--- src/rtl/nes_cpu_pkg.sv ---
// Shared NES CPU core types and constants: address width, PC unit states, vector addresses.
// Pure declarations, no logic.
package nes_cpu_pkg;

    localparam int MEM_ADDR_SIZE = 16;

    localparam logic [15:0] RESET_VEC_ADDR = 16'hFFFC;
    localparam logic [15:0] NMI_VEC_ADDR   = 16'hFFFA;
    localparam logic [15:0] IRQ_VEC_ADDR   = 16'hFFFE;

    typedef logic [1:0] instr_len_t;

    typedef enum logic [1:0] {
        VEC_LO,
        VEC_HI,
        RUN,
        BR_FIX
    } pc_state_e;

endpackage

--- src/rtl/pc_branch_calc.sv ---
// Relative branch target: sign-extends the 8-bit offset, adds it to the PC and flags a page change.
// Purely combinational, zero latency, no backpressure.
module pc_branch_calc #(
    parameter int ADDR_W = 16
) (
    input  logic [ADDR_W-1:0] pc_i,
    input  logic [7:0]        off_i,
    output logic [ADDR_W-1:0] sum_o,
    output logic              page_cross_o
);

    logic [ADDR_W-1:0] off_ext;

    always_comb begin
        off_ext      = {{(ADDR_W-8){off_i[7]}}, off_i};
        sum_o        = pc_i + off_ext;
        page_cross_o = (sum_o[ADDR_W-1:8] != pc_i[ADDR_W-1:8]);
    end

endmodule

--- src/rtl/pc_unit.sv ---
// Program counter: variable-length increment, jumps, relative branches with page-cross fix-up, vector loads.
// One-cycle update latency; stall_i freezes RUN/BR_FIX, vector reads wait on mem_ack_i.
module pc_unit
    import nes_cpu_pkg::*;
#(
    parameter int                ADDR_W    = MEM_ADDR_SIZE,
    parameter logic [ADDR_W-1:0] RESET_VEC = ADDR_W'(RESET_VEC_ADDR),
    parameter logic [ADDR_W-1:0] NMI_VEC   = ADDR_W'(NMI_VEC_ADDR),
    parameter logic [ADDR_W-1:0] IRQ_VEC   = ADDR_W'(IRQ_VEC_ADDR)
) (
    input  logic              clk_i,
    input  logic              rstn_i,
    input  logic              stall_i,
    input  logic              incr_i,
    input  logic [1:0]        instr_len_i,
    input  logic              jump_i,
    input  logic [ADDR_W-1:0] jump_pc_i,
    input  logic              branch_i,
    input  logic [7:0]        branch_off_i,
    input  logic              vec_req_i,
    input  logic              vec_sel_i,
    output logic              mem_req_o,
    output logic [ADDR_W-1:0] mem_addr_o,
    input  logic [7:0]        mem_rdata_i,
    input  logic              mem_ack_i,
    output logic [ADDR_W-1:0] pc_o,
    output logic              pc_valid_o,
    output logic              busy_o,
    output logic              page_cross_o
);

    pc_state_e         state_q, state_d;
    logic [ADDR_W-1:0] vec_addr_q, vec_addr_d;
    logic [7:0]        lo_q, lo_d;
    logic [ADDR_W-1:0] pc_q, pc_d;
    logic              pc_valid_q, pc_valid_d;
    logic [ADDR_W-1:0] fix_pc_q, fix_pc_d;
    logic              page_cross_q, page_cross_d;

    logic [ADDR_W-1:0] br_sum;
    logic              br_cross;
    instr_len_t        len;

    pc_branch_calc #(.ADDR_W(ADDR_W)) u_branch_calc (
        .pc_i        (pc_q),
        .off_i       (branch_off_i),
        .sum_o       (br_sum),
        .page_cross_o(br_cross)
    );

    assign len = instr_len_i;

    always_comb begin
        state_d      = state_q;
        vec_addr_d   = vec_addr_q;
        lo_d         = lo_q;
        pc_d         = pc_q;
        pc_valid_d   = pc_valid_q;
        fix_pc_d     = fix_pc_q;
        page_cross_d = 1'b0;

        case (state_q)
            VEC_LO: begin
                if (mem_ack_i) begin
                    lo_d    = mem_rdata_i;
                    state_d = VEC_HI;
                end
            end
            VEC_HI: begin
                if (mem_ack_i) begin
                    pc_d       = ADDR_W'({mem_rdata_i, lo_q});
                    pc_valid_d = 1'b1;
                    state_d    = RUN;
                end
            end
            RUN: begin
                if (!stall_i) begin
                    if (vec_req_i) begin
                        vec_addr_d = vec_sel_i ? IRQ_VEC : NMI_VEC;
                        pc_valid_d = 1'b0;
                        state_d    = VEC_LO;
                    end else if (jump_i) begin
                        pc_d = jump_pc_i;
                    end else if (branch_i) begin
                        if (!br_cross) begin
                            pc_d = br_sum;
                        end else begin
                            // Low byte lands first, as on the 6502; the high byte is fixed next cycle.
                            pc_d         = {pc_q[ADDR_W-1:8], br_sum[7:0]};
                            fix_pc_d     = br_sum;
                            pc_valid_d   = 1'b0;
                            page_cross_d = 1'b1;
                            state_d      = BR_FIX;
                        end
                    end else if (incr_i) begin
                        pc_d = pc_q + ADDR_W'(len);
                    end
                end
            end
            BR_FIX: begin
                if (!stall_i) begin
                    pc_d       = fix_pc_q;
                    pc_valid_d = 1'b1;
                    state_d    = RUN;
                end
            end
            default: state_d = VEC_LO;
        endcase
    end

    always_ff @(posedge clk_i or negedge rstn_i) begin
        if (!rstn_i) begin
            state_q      <= VEC_LO;
            vec_addr_q   <= RESET_VEC;
            lo_q         <= 8'h00;
            pc_q         <= '0;
            pc_valid_q   <= 1'b0;
            fix_pc_q     <= '0;
            page_cross_q <= 1'b0;
        end else begin
            state_q      <= state_d;
            vec_addr_q   <= vec_addr_d;
            lo_q         <= lo_d;
            pc_q         <= pc_d;
            pc_valid_q   <= pc_valid_d;
            fix_pc_q     <= fix_pc_d;
            page_cross_q <= page_cross_d;
        end
    end

    assign mem_req_o    = (state_q == VEC_LO) || (state_q == VEC_HI);
    assign mem_addr_o   = (state_q == VEC_HI) ? vec_addr_q + ADDR_W'(1) : vec_addr_q;
    assign pc_o         = pc_q;
    assign pc_valid_o   = pc_valid_q;
    assign busy_o       = (state_q != RUN);
    assign page_cross_o = page_cross_q;

endmodule

--- config.mk ---
export PLATFORM = asap7
export DESIGN_NAME = pc_unit
export DESIGN_NICKNAME = d
export VERILOG_FILES = /design/src/rtl/nes_cpu_pkg.sv /design/src/rtl/pc_branch_calc.sv /design/src/rtl/pc_unit.sv
export SDC_FILE = /design/constraint.sdc
export NUM_CORES = 1
export LEC_CHECK = 0
export ABC_CLOCK_PERIOD_IN_PS = 1820
export BUFFER_PORTS_ARGS = -buffer_cell BUFx3_ASAP7_75t_R
export CORE_ASPECT_RATIO = 0.75
export CORE_MARGIN = 2.5
export CORE_UTILIZATION = 53
export CORNER = WC
export CTS_BUF_LIST = BUFx8_ASAP7_75t_R
export CTS_CLUSTER_SIZE = 20
export DETAILED_ROUTE_END_ITERATION = 16
export GPL_TIMING_DRIVEN = 0
export PLACE_DENSITY = 0.86
export SLEW_MARGIN = 20
export SYNTH_ARGS = -nofsm -noshare
export SYNTH_HDL_FRONTEND = slang
export SYNTH_SLANG_ARGS = --single-unit
export TNS_END_PERCENT = 20
--- constraint.sdc ---
# times in ps, capacitances in fF
create_clock -name clk_i -period 1820 [get_ports clk_i]
set_input_delay 364 -clock clk_i [delete_from_list [all_inputs] [get_ports clk_i]]
set_output_delay 364 -clock clk_i [all_outputs]
set_load 5 [all_outputs]
Word level (Yosys, flattened, before mapping)

Index checks and enable logic that the tools add are counted.

Divide/modulo/power cells: 0
Bitwise operators: 3
$add $sub $neg: 3
$lt $le $gt $ge: 0
Mux-type cells: 34
$mul: 0
Shift-type cells: 0
Equality and inequality tests: 15
Reductions and logical operators: 10

Operators by type and width:

| kind                    | number |
|---|---|
| $mux W16                | 9 |
| $pmux W16 S3            | 1 |
| $reduce_and A7 Y1       | 3 |
| $add A16 B1 Y16 const B | 1 |
| $add A16 B16 Y16        | 1 |
| $add A16 B2 Y16         | 1 |
| $mux W2                 | 8 |
| $mux W1                 | 13 |
| $ne A2 B2 Y1 const B    | 6 |
| $reduce_and A6 Y1       | 2 |
| $ne A3 B3 Y1 const B    | 3 |
| $ne A4 B4 Y1 const B    | 2 |
| $ne A8 B8 Y1            | 1 |
| $pmux W2 S4             | 1 |
| $eq A2 B2 Y1 const B    | 2 |
| $mux W3                 | 1 |
| $not A1 Y1              | 3 |
| $pmux W1 S3             | 1 |
| $reduce_and A3 Y1       | 1 |
| $reduce_bool A3 Y1      | 1 |
| $eq A2 B1 Y1 const B    | 1 |
| $logic_not A2 Y1        | 1 |
| $reduce_and A2 Y1       | 1 |
| $logic_or A1 B1 Y1      | 1 |

Word-level logic and storage cells: 73
Memory bits (writable): 0
Latch bits: 0
Input bits: 43
Memories kept: 0
Register bits after elaboration: 60
Bits in read-only memories: 0

Logic depth before layout (Yosys ltp)

Gate-level depths: netlist (run 1).

Word-level depth: 8
Gate-level depth with buffers: 12

By module

Synthesis (run 1) repeated with hierarchy kept, for this count alone.

Cell total of the unflattened synthesis: 438
Area, all modules: 56.570 µm²

Modules (own cells, without submodules):

| module         | area an instance (µm²) | times used | cells each |
|---|---|---|---|
| pc_unit        | 44.002                 | 1          | 331 |
| pc_branch_calc | 12.568                 | 1          | 107 |

Least setup slack after synthesis (run 1)

OpenSTA, ideal clock, no wires.

Kind: input to register
Start: input port instr_len_i[0]
End: register pc_q[14] (netlist: pc_o[14])
Buffers on the path: 2
Required time: 1809.4 ps
Stages on the path: 11
Slack: 909.1 ps
Arrival time: 900.4 ps
Setup time: 10.6 ps
Cells stage by stage: AND2x2 FAx1 OR5x1 BUFx6f OR4x1 OR3x1 AO21x1 OA211x2 OR4x1 OA211x2 BUFx6f

Word-level cells in the longest chain between the ends: 7

RTL lines:

| element                | line           | RTL |
|---|---|---|
| start: declaration     | pc_unit.sv:15  | `input logic [1:0] instr_len_i,` |
| $add A16 B2 Y16        | pc_unit.sv:96  | `pc_d = pc_q + ADDR_W'(len);` |
| $mux W16               | pc_unit.sv:95  | `end else if (incr_i) begin` |
| $mux W16               | pc_unit.sv:84  | `end else if (branch_i) begin` |
| $mux W16               | pc_unit.sv:82  | `end else if (jump_i) begin` |
| $mux W16               | pc_unit.sv:78  | `if (vec_req_i) begin` |
| $mux W16               | pc_unit.sv:77  | `if (!stall_i) begin` |
| $pmux W16 S3           | pc_unit.sv:62  | `case (state_q)` |
| end signal: assignment | pc_unit.sv:124 | `pc_q <= pc_d;` |
| end: declaration       | pc_unit.sv:35  | `logic [ADDR_W-1:0] pc_q, pc_d;` |

Every way passes these cells. The select of a mux whose other input is x is not followed.
A chain may end at the register's enable or synchronous reset.

Final worst setup path (run 1)

Same ends and word-level chain as after synthesis.

==> impl_metrics.tcl, run 1 <==
set metrics [dict create \
    hold_slack_ps 81.8 \
    numClockSinks 46 \
    cts_tree "done" \
    period_minus_slack_ps 887 \
    syn-cell-area_um2 62.8 \
    synthCells 496 \
    n_antenna_cell 0 \
    die_height_um 14.4 \
    slowest_delay_ps 87 \
    placed_cell_area_um2 72.8 \
    io_buffers 63 \
    cp_top_family "simple AND/OR/NAND/NOR gates" \
    drive_gt1_frac 0.416 \
    clk_latency_ps 71 \
    synth.avg_cell_area_um2 0.127 \
    ys_warn_count 1 \
    async_flop_share 1.00 \
    drt-initial-drc-count 153 \
    clkPwrFrac 0.079 \
    grt_pass1_vias 4830 \
    grt_overflow 0 \
    drc 0 \
    path_buf_inv 3 \
    reg2reg_from "pc_o[0]$_DFFE_PN0P_" \
    hpwlAfterDp_um 1410 \
    clock_skew_ps 3.75 \
    cts.root.buffer_cell "BUFx8" \
    worstMarginPinSlew_ps 221 \
    cts_made_buffers 5 \
    period_share 0.488 \
    slowest_stage "OR5x1" \
    maxSlewViolCount 0 \
    crit_arrival_ps 952 \
    powerDensity_nw_per_um2 3010 \
    dp_slack_ps 865 \
    fin_setup_tns_ps 0 \
    p_total_mw 0.223 \
    status "complete, no violations" \
    worst_setup_path_start_kind "input port" \
    whs_path_depth 1 \
    hold_class "flip-flop to flip-flop" \
    gp_congestion 0.618 \
    htreeDepth 2 \
    wl_per_cell_um 2.52 \
    p_sw_mw 0.0986 \
    die_area_um2 253 \
    ios 79 \
    start_util 0.548 \
    finalSetupViolations 0 \
    netlist.area_leader.share 0.278 \
    worst-path-max-fanout 8 \
    rows 34 \
    cts_hold_buf 0 \
    ant_nets 0 \
    grt_pass1_wl_um 2620 \
    hold_end "vec_addr_q[1]$_DFFE_PN0P_" \
    grtUsageTotal 0.0813 \
    r2r_slack_ps 1083 \
    slew_headroom 0.310 \
    synthFlopType "DFFASRHQNx1" \
    yosysUniqueCellTypes 38 \
    critPathKind "input port to flip-flop" \
    finalHoldViolations 0 \
    area_growth_pct 17.9 \
    yosysMostFrequentCell "INVx1" \
    end_kind "flip-flop" \
    coreArea_um2 115 \
    rsz0062_at_grt "no" \
    fin_util 0.646 \
    fmax_mhz 1130 \
    synth_common_cells "48 x INVx1, 46 x DFFASRHQNx1, 40 x BUFx2, 40 x OA21x2, 33 x AO21x1" \
    crit_chain "BUFx3 > AND2x2 > FAx1 > OR5x1 > BUFx6f > OR4x1 > OR3x1 > AO21x1 > OA211x2 > OR4x1 > OA211x2 > BUFx6f" \
    dieWidth_um 17.6 \
    drt-pass1-iter-count 4 \
    hold_path_startpoint "vec_addr_q[1]$_DFFE_PN0P_" \
    place_inst 685 \
    intPower_mw 0.123 \
    yosysSeqAreaShare 0.278 \
    required_ps 1885 \
    comb_power_share 0.700 \
    finalNonFillerCells 693 \
    cts_setup_buffers 0 \
    cap_violations 0 \
    post_cts_resized 0 \
    layout_setup_ws_ps 933 \
    fin_area_um2 74.0 \
    reg2reg_to "pc_o[14]$_DFFE_PN0P_" \
    ir_drop_v 0.000815 \
    clk_path_buf_depth 2 \
    seq_power_share 0.221 \
    switching_share 0.443 \
    clkTransAtPathRegs_ps 26 \
    yosys-top-cells-area "DFFASRHQNx1 28%, XNOR2x2 7.9%, OA21x2 6.5%" \
    ys_ff_latch 46 \
    vias_per_cell 7.81 \
    via_count 5410 \
    grt_max_degree 47 \
    reg2reg_depth 12 \
    yosys.area.top_type "DFFASRHQNx1" \
    leakagePower_nw 740 \
    fin_nets 669 \
    totalWireLength_um 1750 \
]
worst reg2reg max path, stage by stage (launching register included):
cell	delay (ps)
DFFASRHQNx1	107
INVx1	44
AND2x2	44
FAx1	46
OR5x1	87
BUFx6f	36
OR4x1	76
OR3x1	59
AO21x1	36
OA211x2	56
OR4x1	57
OA211x2	57
BUFx6f	27
state kept, by name, indices dropped and copies added (netlist names):
register / flops
pc_o: 16
state_q: 2
lo_q: 8
vec_addr_q: 2
pc_valid_o: 1
fix_pc_q: 16
page_cross_o: 1
kinds of logic (layout without fill, tap and decap cells):
| logic type | count (synthesis) | count (layout) | share of synthesized area |
|---|---|---|---|
| other | 1 | 59 | 0.000697 |
| adder cells (fa/ha/maj) | 2 | 2 | 0.00650 |
| buffers and inverters | 96 | 167 | 0.0934 |
| flip-flops | 46 | 46 | 0.278 |
| AND/OR/NAND/NOR | 151 | 151 | 0.225 |
| XOR/XNOR | 36 | 36 | 0.0920 |
| AO/OA/AOI/OAI | 164 | 164 | 0.305 |
power groups by stage:
| stage | clock (mW) | combinational [mW] | sequential, mW |
|---|---|---|---|
| after floorplan | 0 | 0.127 | 0.0479 |
| after global placement | 0 | 0.152 | 0.0493 |
| after detailed placement | 0 | 0.154 | 0.0495 |
| after CTS | 0.0176 | 0.154 | 0.0491 |
| after global routing | 0.0184 | 0.161 | 0.0499 |
| final | 0.0175 | 0.156 | 0.0492 |
area by class of cell:
| type | instances | area, um^2 |
|---|---|---|
| buffer | 47 | 3.70 |
| clock buffer | 6 | 1.05 |
| tie | 59 | 2.58 |
| tap | 68 | 1.98 |
| inverter | 49 | 2.16 |
| timing repair buffer | 63 | 5.51 |
| fill | 621 | 40.5 |
| multi-input combinational | 353 | 39.4 |
| clock inverter | 2 | 0.160 |
| sequential | 46 | 17.4 |
cells in the final DEF (no fill, tap or decap), types with 25 or more instances in the layout:
cell         count
DFFASRHQNx1     46
TIEHIx1         59
XNOR2x2         31
OA21x2          40
OA211x2         25
INVx1           49
OR3x1           26
AO21x1          33
BUFx2           40
BUFx3           67
layer usage:
metal,up-vias,track usage,wire (um)
M5,2,0.0163,60
M7,-,0,0
M1,1936,-,-
M2,2881,0.179,569
M6,0,0,0
M3,524,0.152,783
M4,67,0.0506,332
how the worst max path moves through the flow:
stage / end / slack, ps / start / cells past startpoint
floorplan: pc_o[14]$_DFFE_PN0P_ / 909 / instr_len_i[0] / 11
global placement: pc_o[14]$_DFFE_PN0P_ / 865 / instr_len_i[0] / 12
detailed placement: pc_o[14]$_DFFE_PN0P_ / 865 / instr_len_i[0] / 12
CTS: pc_o[14]$_DFFE_PN0P_ / 940 / instr_len_i[0] / 12
global route: pc_o[14]$_DFFE_PN0P_ / 925 / instr_len_i[0] / 12
finish: pc_o[14]$_DFFE_PN0P_ / 933 / instr_len_i[0] / 12
Note: power is estimated with default switching activity, not from simulation.
==> run 2: changes to the inputs <==
Settings changed: ABC_CLOCK_PERIOD_IN_PS 1820 to 720, PLACE_DENSITY 0.86 to 0.89.
Clock period 1820 ps to 720 ps, I/O delays scaled along.
==> impl_metrics.tcl, run 2 (synthesis gave the netlist of run 1 again) <==
set metrics [dict create \
    start_util 0.548 \
    clkPwrFrac 0.079 \
    seq_power_share 0.221 \
    cap_violations 0 \
    io_buffers 63 \
    worst_setup_path_start_kind "flip-flop" \
    crit_arrival_ps 773 \
    dp_slack_ps -9.48 \
    end_kind "flip-flop" \
    n_antenna_cell 0 \
    fmax_mhz 1420 \
    placed_cell_area_um2 72.8 \
    ir_drop_v 0.00203 \
    path_buf_inv 3 \
    via_count 5503 \
    worst-path-max-fanout 8 \
    drive_gt1_frac 0.424 \
    clk_path_buf_depth 2 \
    die_area_um2 253 \
    fin_nets 672 \
    register_area_um2 17.4 \
    numClockSinks 46 \
    powerDensity_nw_per_um2 7590 \
    multi_input_area_um2 39.4 \
    drt-pass1-iter-count 4 \
    final_common_cell "BUFx3" \
    fin_area_um2 74.5 \
    totalWireLength_um 1780 \
    grt_max_degree 47 \
    cts.root.buffer_cell "BUFx8" \
    required_ps 788 \
    area_growth_pct 18.7 \
    leakagePower_nw 744 \
    die_height_um 14.4 \
    critPathKind "flip-flop to flip-flop" \
    clock_skew_ps 4.80 \
    p_sw_mw 0.253 \
    maxSlewViolCount 0 \
    worstMarginPinSlew_ps 222 \
    slowest_stage "DFFASRHQNx1" \
    wl_per_cell_um 2.56 \
    comb_power_share 0.700 \
    ios 79 \
    fill_cells 610 \
    grt_pass1_wl_um 2690 \
    clk_latency_ps 72 \
    grtUsageTotal 0.0832 \
    dieWidth_um 17.6 \
    switching_share 0.449 \
    ant_nets 0 \
    finalHoldViolations 0 \
    cp_top_family "simple AND/OR/NAND/NOR gates" \
    vias_per_cell 7.91 \
    crit_chain "INVx2 > AND2x2 > FAx1 > OR5x1 > BUFx6f > OR4x1 > OR3x1 > AO21x1 > OA211x2 > OR4x1 > OA211x2 > BUFx6f" \
    fin_setup_tns_ps 0 \
    hold_slack_ps 81.7 \
    rsz0062_at_grt "no" \
    hpwlAfterDp_um 1420 \
    status "complete, no violations" \
    hold_class "flip-flop to flip-flop" \
    cts_tree "done" \
    rows 34 \
    slowest_delay_ps 108 \
    final_cell_mix "67 x BUFx3, 59 x TIEHIx1, 46 x INVx1, 46 x DFFASRHQNx1, 43 x BUFx2" \
    coreArea_um2 115 \
    slew_headroom 0.307 \
    cts_made_buffers 5 \
    finalSetupViolations 0 \
    drc 0 \
    grt_overflow 0 \
    intPower_mw 0.311 \
    clkTransAtPathRegs_ps 28 \
    drt-initial-drc-count 199 \
    gp_congestion 0.654 \
    htreeDepth 2 \
    period_minus_slack_ps 705 \
    period_share 0.979 \
    grt_pass1_vias 4875 \
    layout_setup_ws_ps 15.0 \
    post_cts_resized 0 \
]
-- run 2: cell types whose count changed in the layout (fill, tap and decap cells not counted), sizes merged --
cell,previous run,this run
BUF,116,118
CKINVDC,0,1
-- run 2: through the flow --
step / cells / util / power [mW]
floorplan: 554 / - / 0.441
global placement: 685 / 0.636 / 0.507
detailed placement: 685 / 0.636 / 0.513
CTS: 693 / 0.648 / 0.559
global route: 696 / 0.650 / 0.583
finish: 696 / 0.650 / 0.565
-- run 2: cell type report --
cell class,instances,share of cell area
Multi-Input combinational cell,353,0.529
Sequential cell,46,0.234
Timing Repair Buffer,66,0.0769
Buffer,47,0.0497
Tie cell,59,0.0347
Inverter,49,0.0294
Tap cell,68,0.0266
Clock buffer,5,0.0117
Clock inverter,3,0.00744
-- run 2: power by group through the flow --
stage	combinational [mW]	clock, mW	sequential [mW]
after detailed placement	0.388	0	0.125
after CTS	0.390	0.0453	0.124
after floorplan	0.320	0	0.121
final	0.396	0.0448	0.125
after global placement	0.382	0	0.125
after global routing	0.410	0.0472	0.126
-- run 2: what timing repair did --
action                                  CTS  global route
hold buffers                              0             0
setup buffers                             0             3
endpoints found under the setup margin    0             1
-- run 2: worst reg2reg max path: stages, from the launching register on --
cell,delay (ps)
DFFASRHQNx1,108
INVx2,30
AND2x2,39
FAx1,41
OR5x1,85
BUFx6f,36
OR4x1,74
OR3x1,57
AO21x1,35
OA211x2,54
OR4x1,58
OA211x2,57
BUFx6f,27
-- run 2: routing by layer --
layer / share of wire / track usage / up-vias / wire length, um
M1: - / - / 1942 / -
M2: 0.33 / 0.189 / 2946 / 596
M3: 0.45 / 0.158 / 554 / 805
M4: 0.18 / 0.0422 / 59 / 327
M5: 0.030 / 0.0168 / 2 / 53
M6: 0 / 0 / 0 / 0
M7: 0 / 0 / - / 0
-- run 2: final timing paths --
kind                                      startpoint                         to  slack [ps]  cells past startpoint
max in group asynchronous                     rstn_i  vec_addr_q[2]$_DFFE_PN1P_         512                      1
min reg2reg                vec_addr_q[1]$_DFFE_PN0P_  vec_addr_q[1]$_DFFE_PN0P_          82                      1
min in group asynchronous                     rstn_i        lo_q[1]$_DFFE_PN0P_         107                      1
min                        vec_addr_q[1]$_DFFE_PN0P_  vec_addr_q[1]$_DFFE_PN0P_          82                      1
max reg2reg                      pc_o[0]$_DFFE_PN0P_       pc_o[14]$_DFFE_PN0P_          15                     12
max                              pc_o[0]$_DFFE_PN0P_       pc_o[14]$_DFFE_PN0P_          15                     12
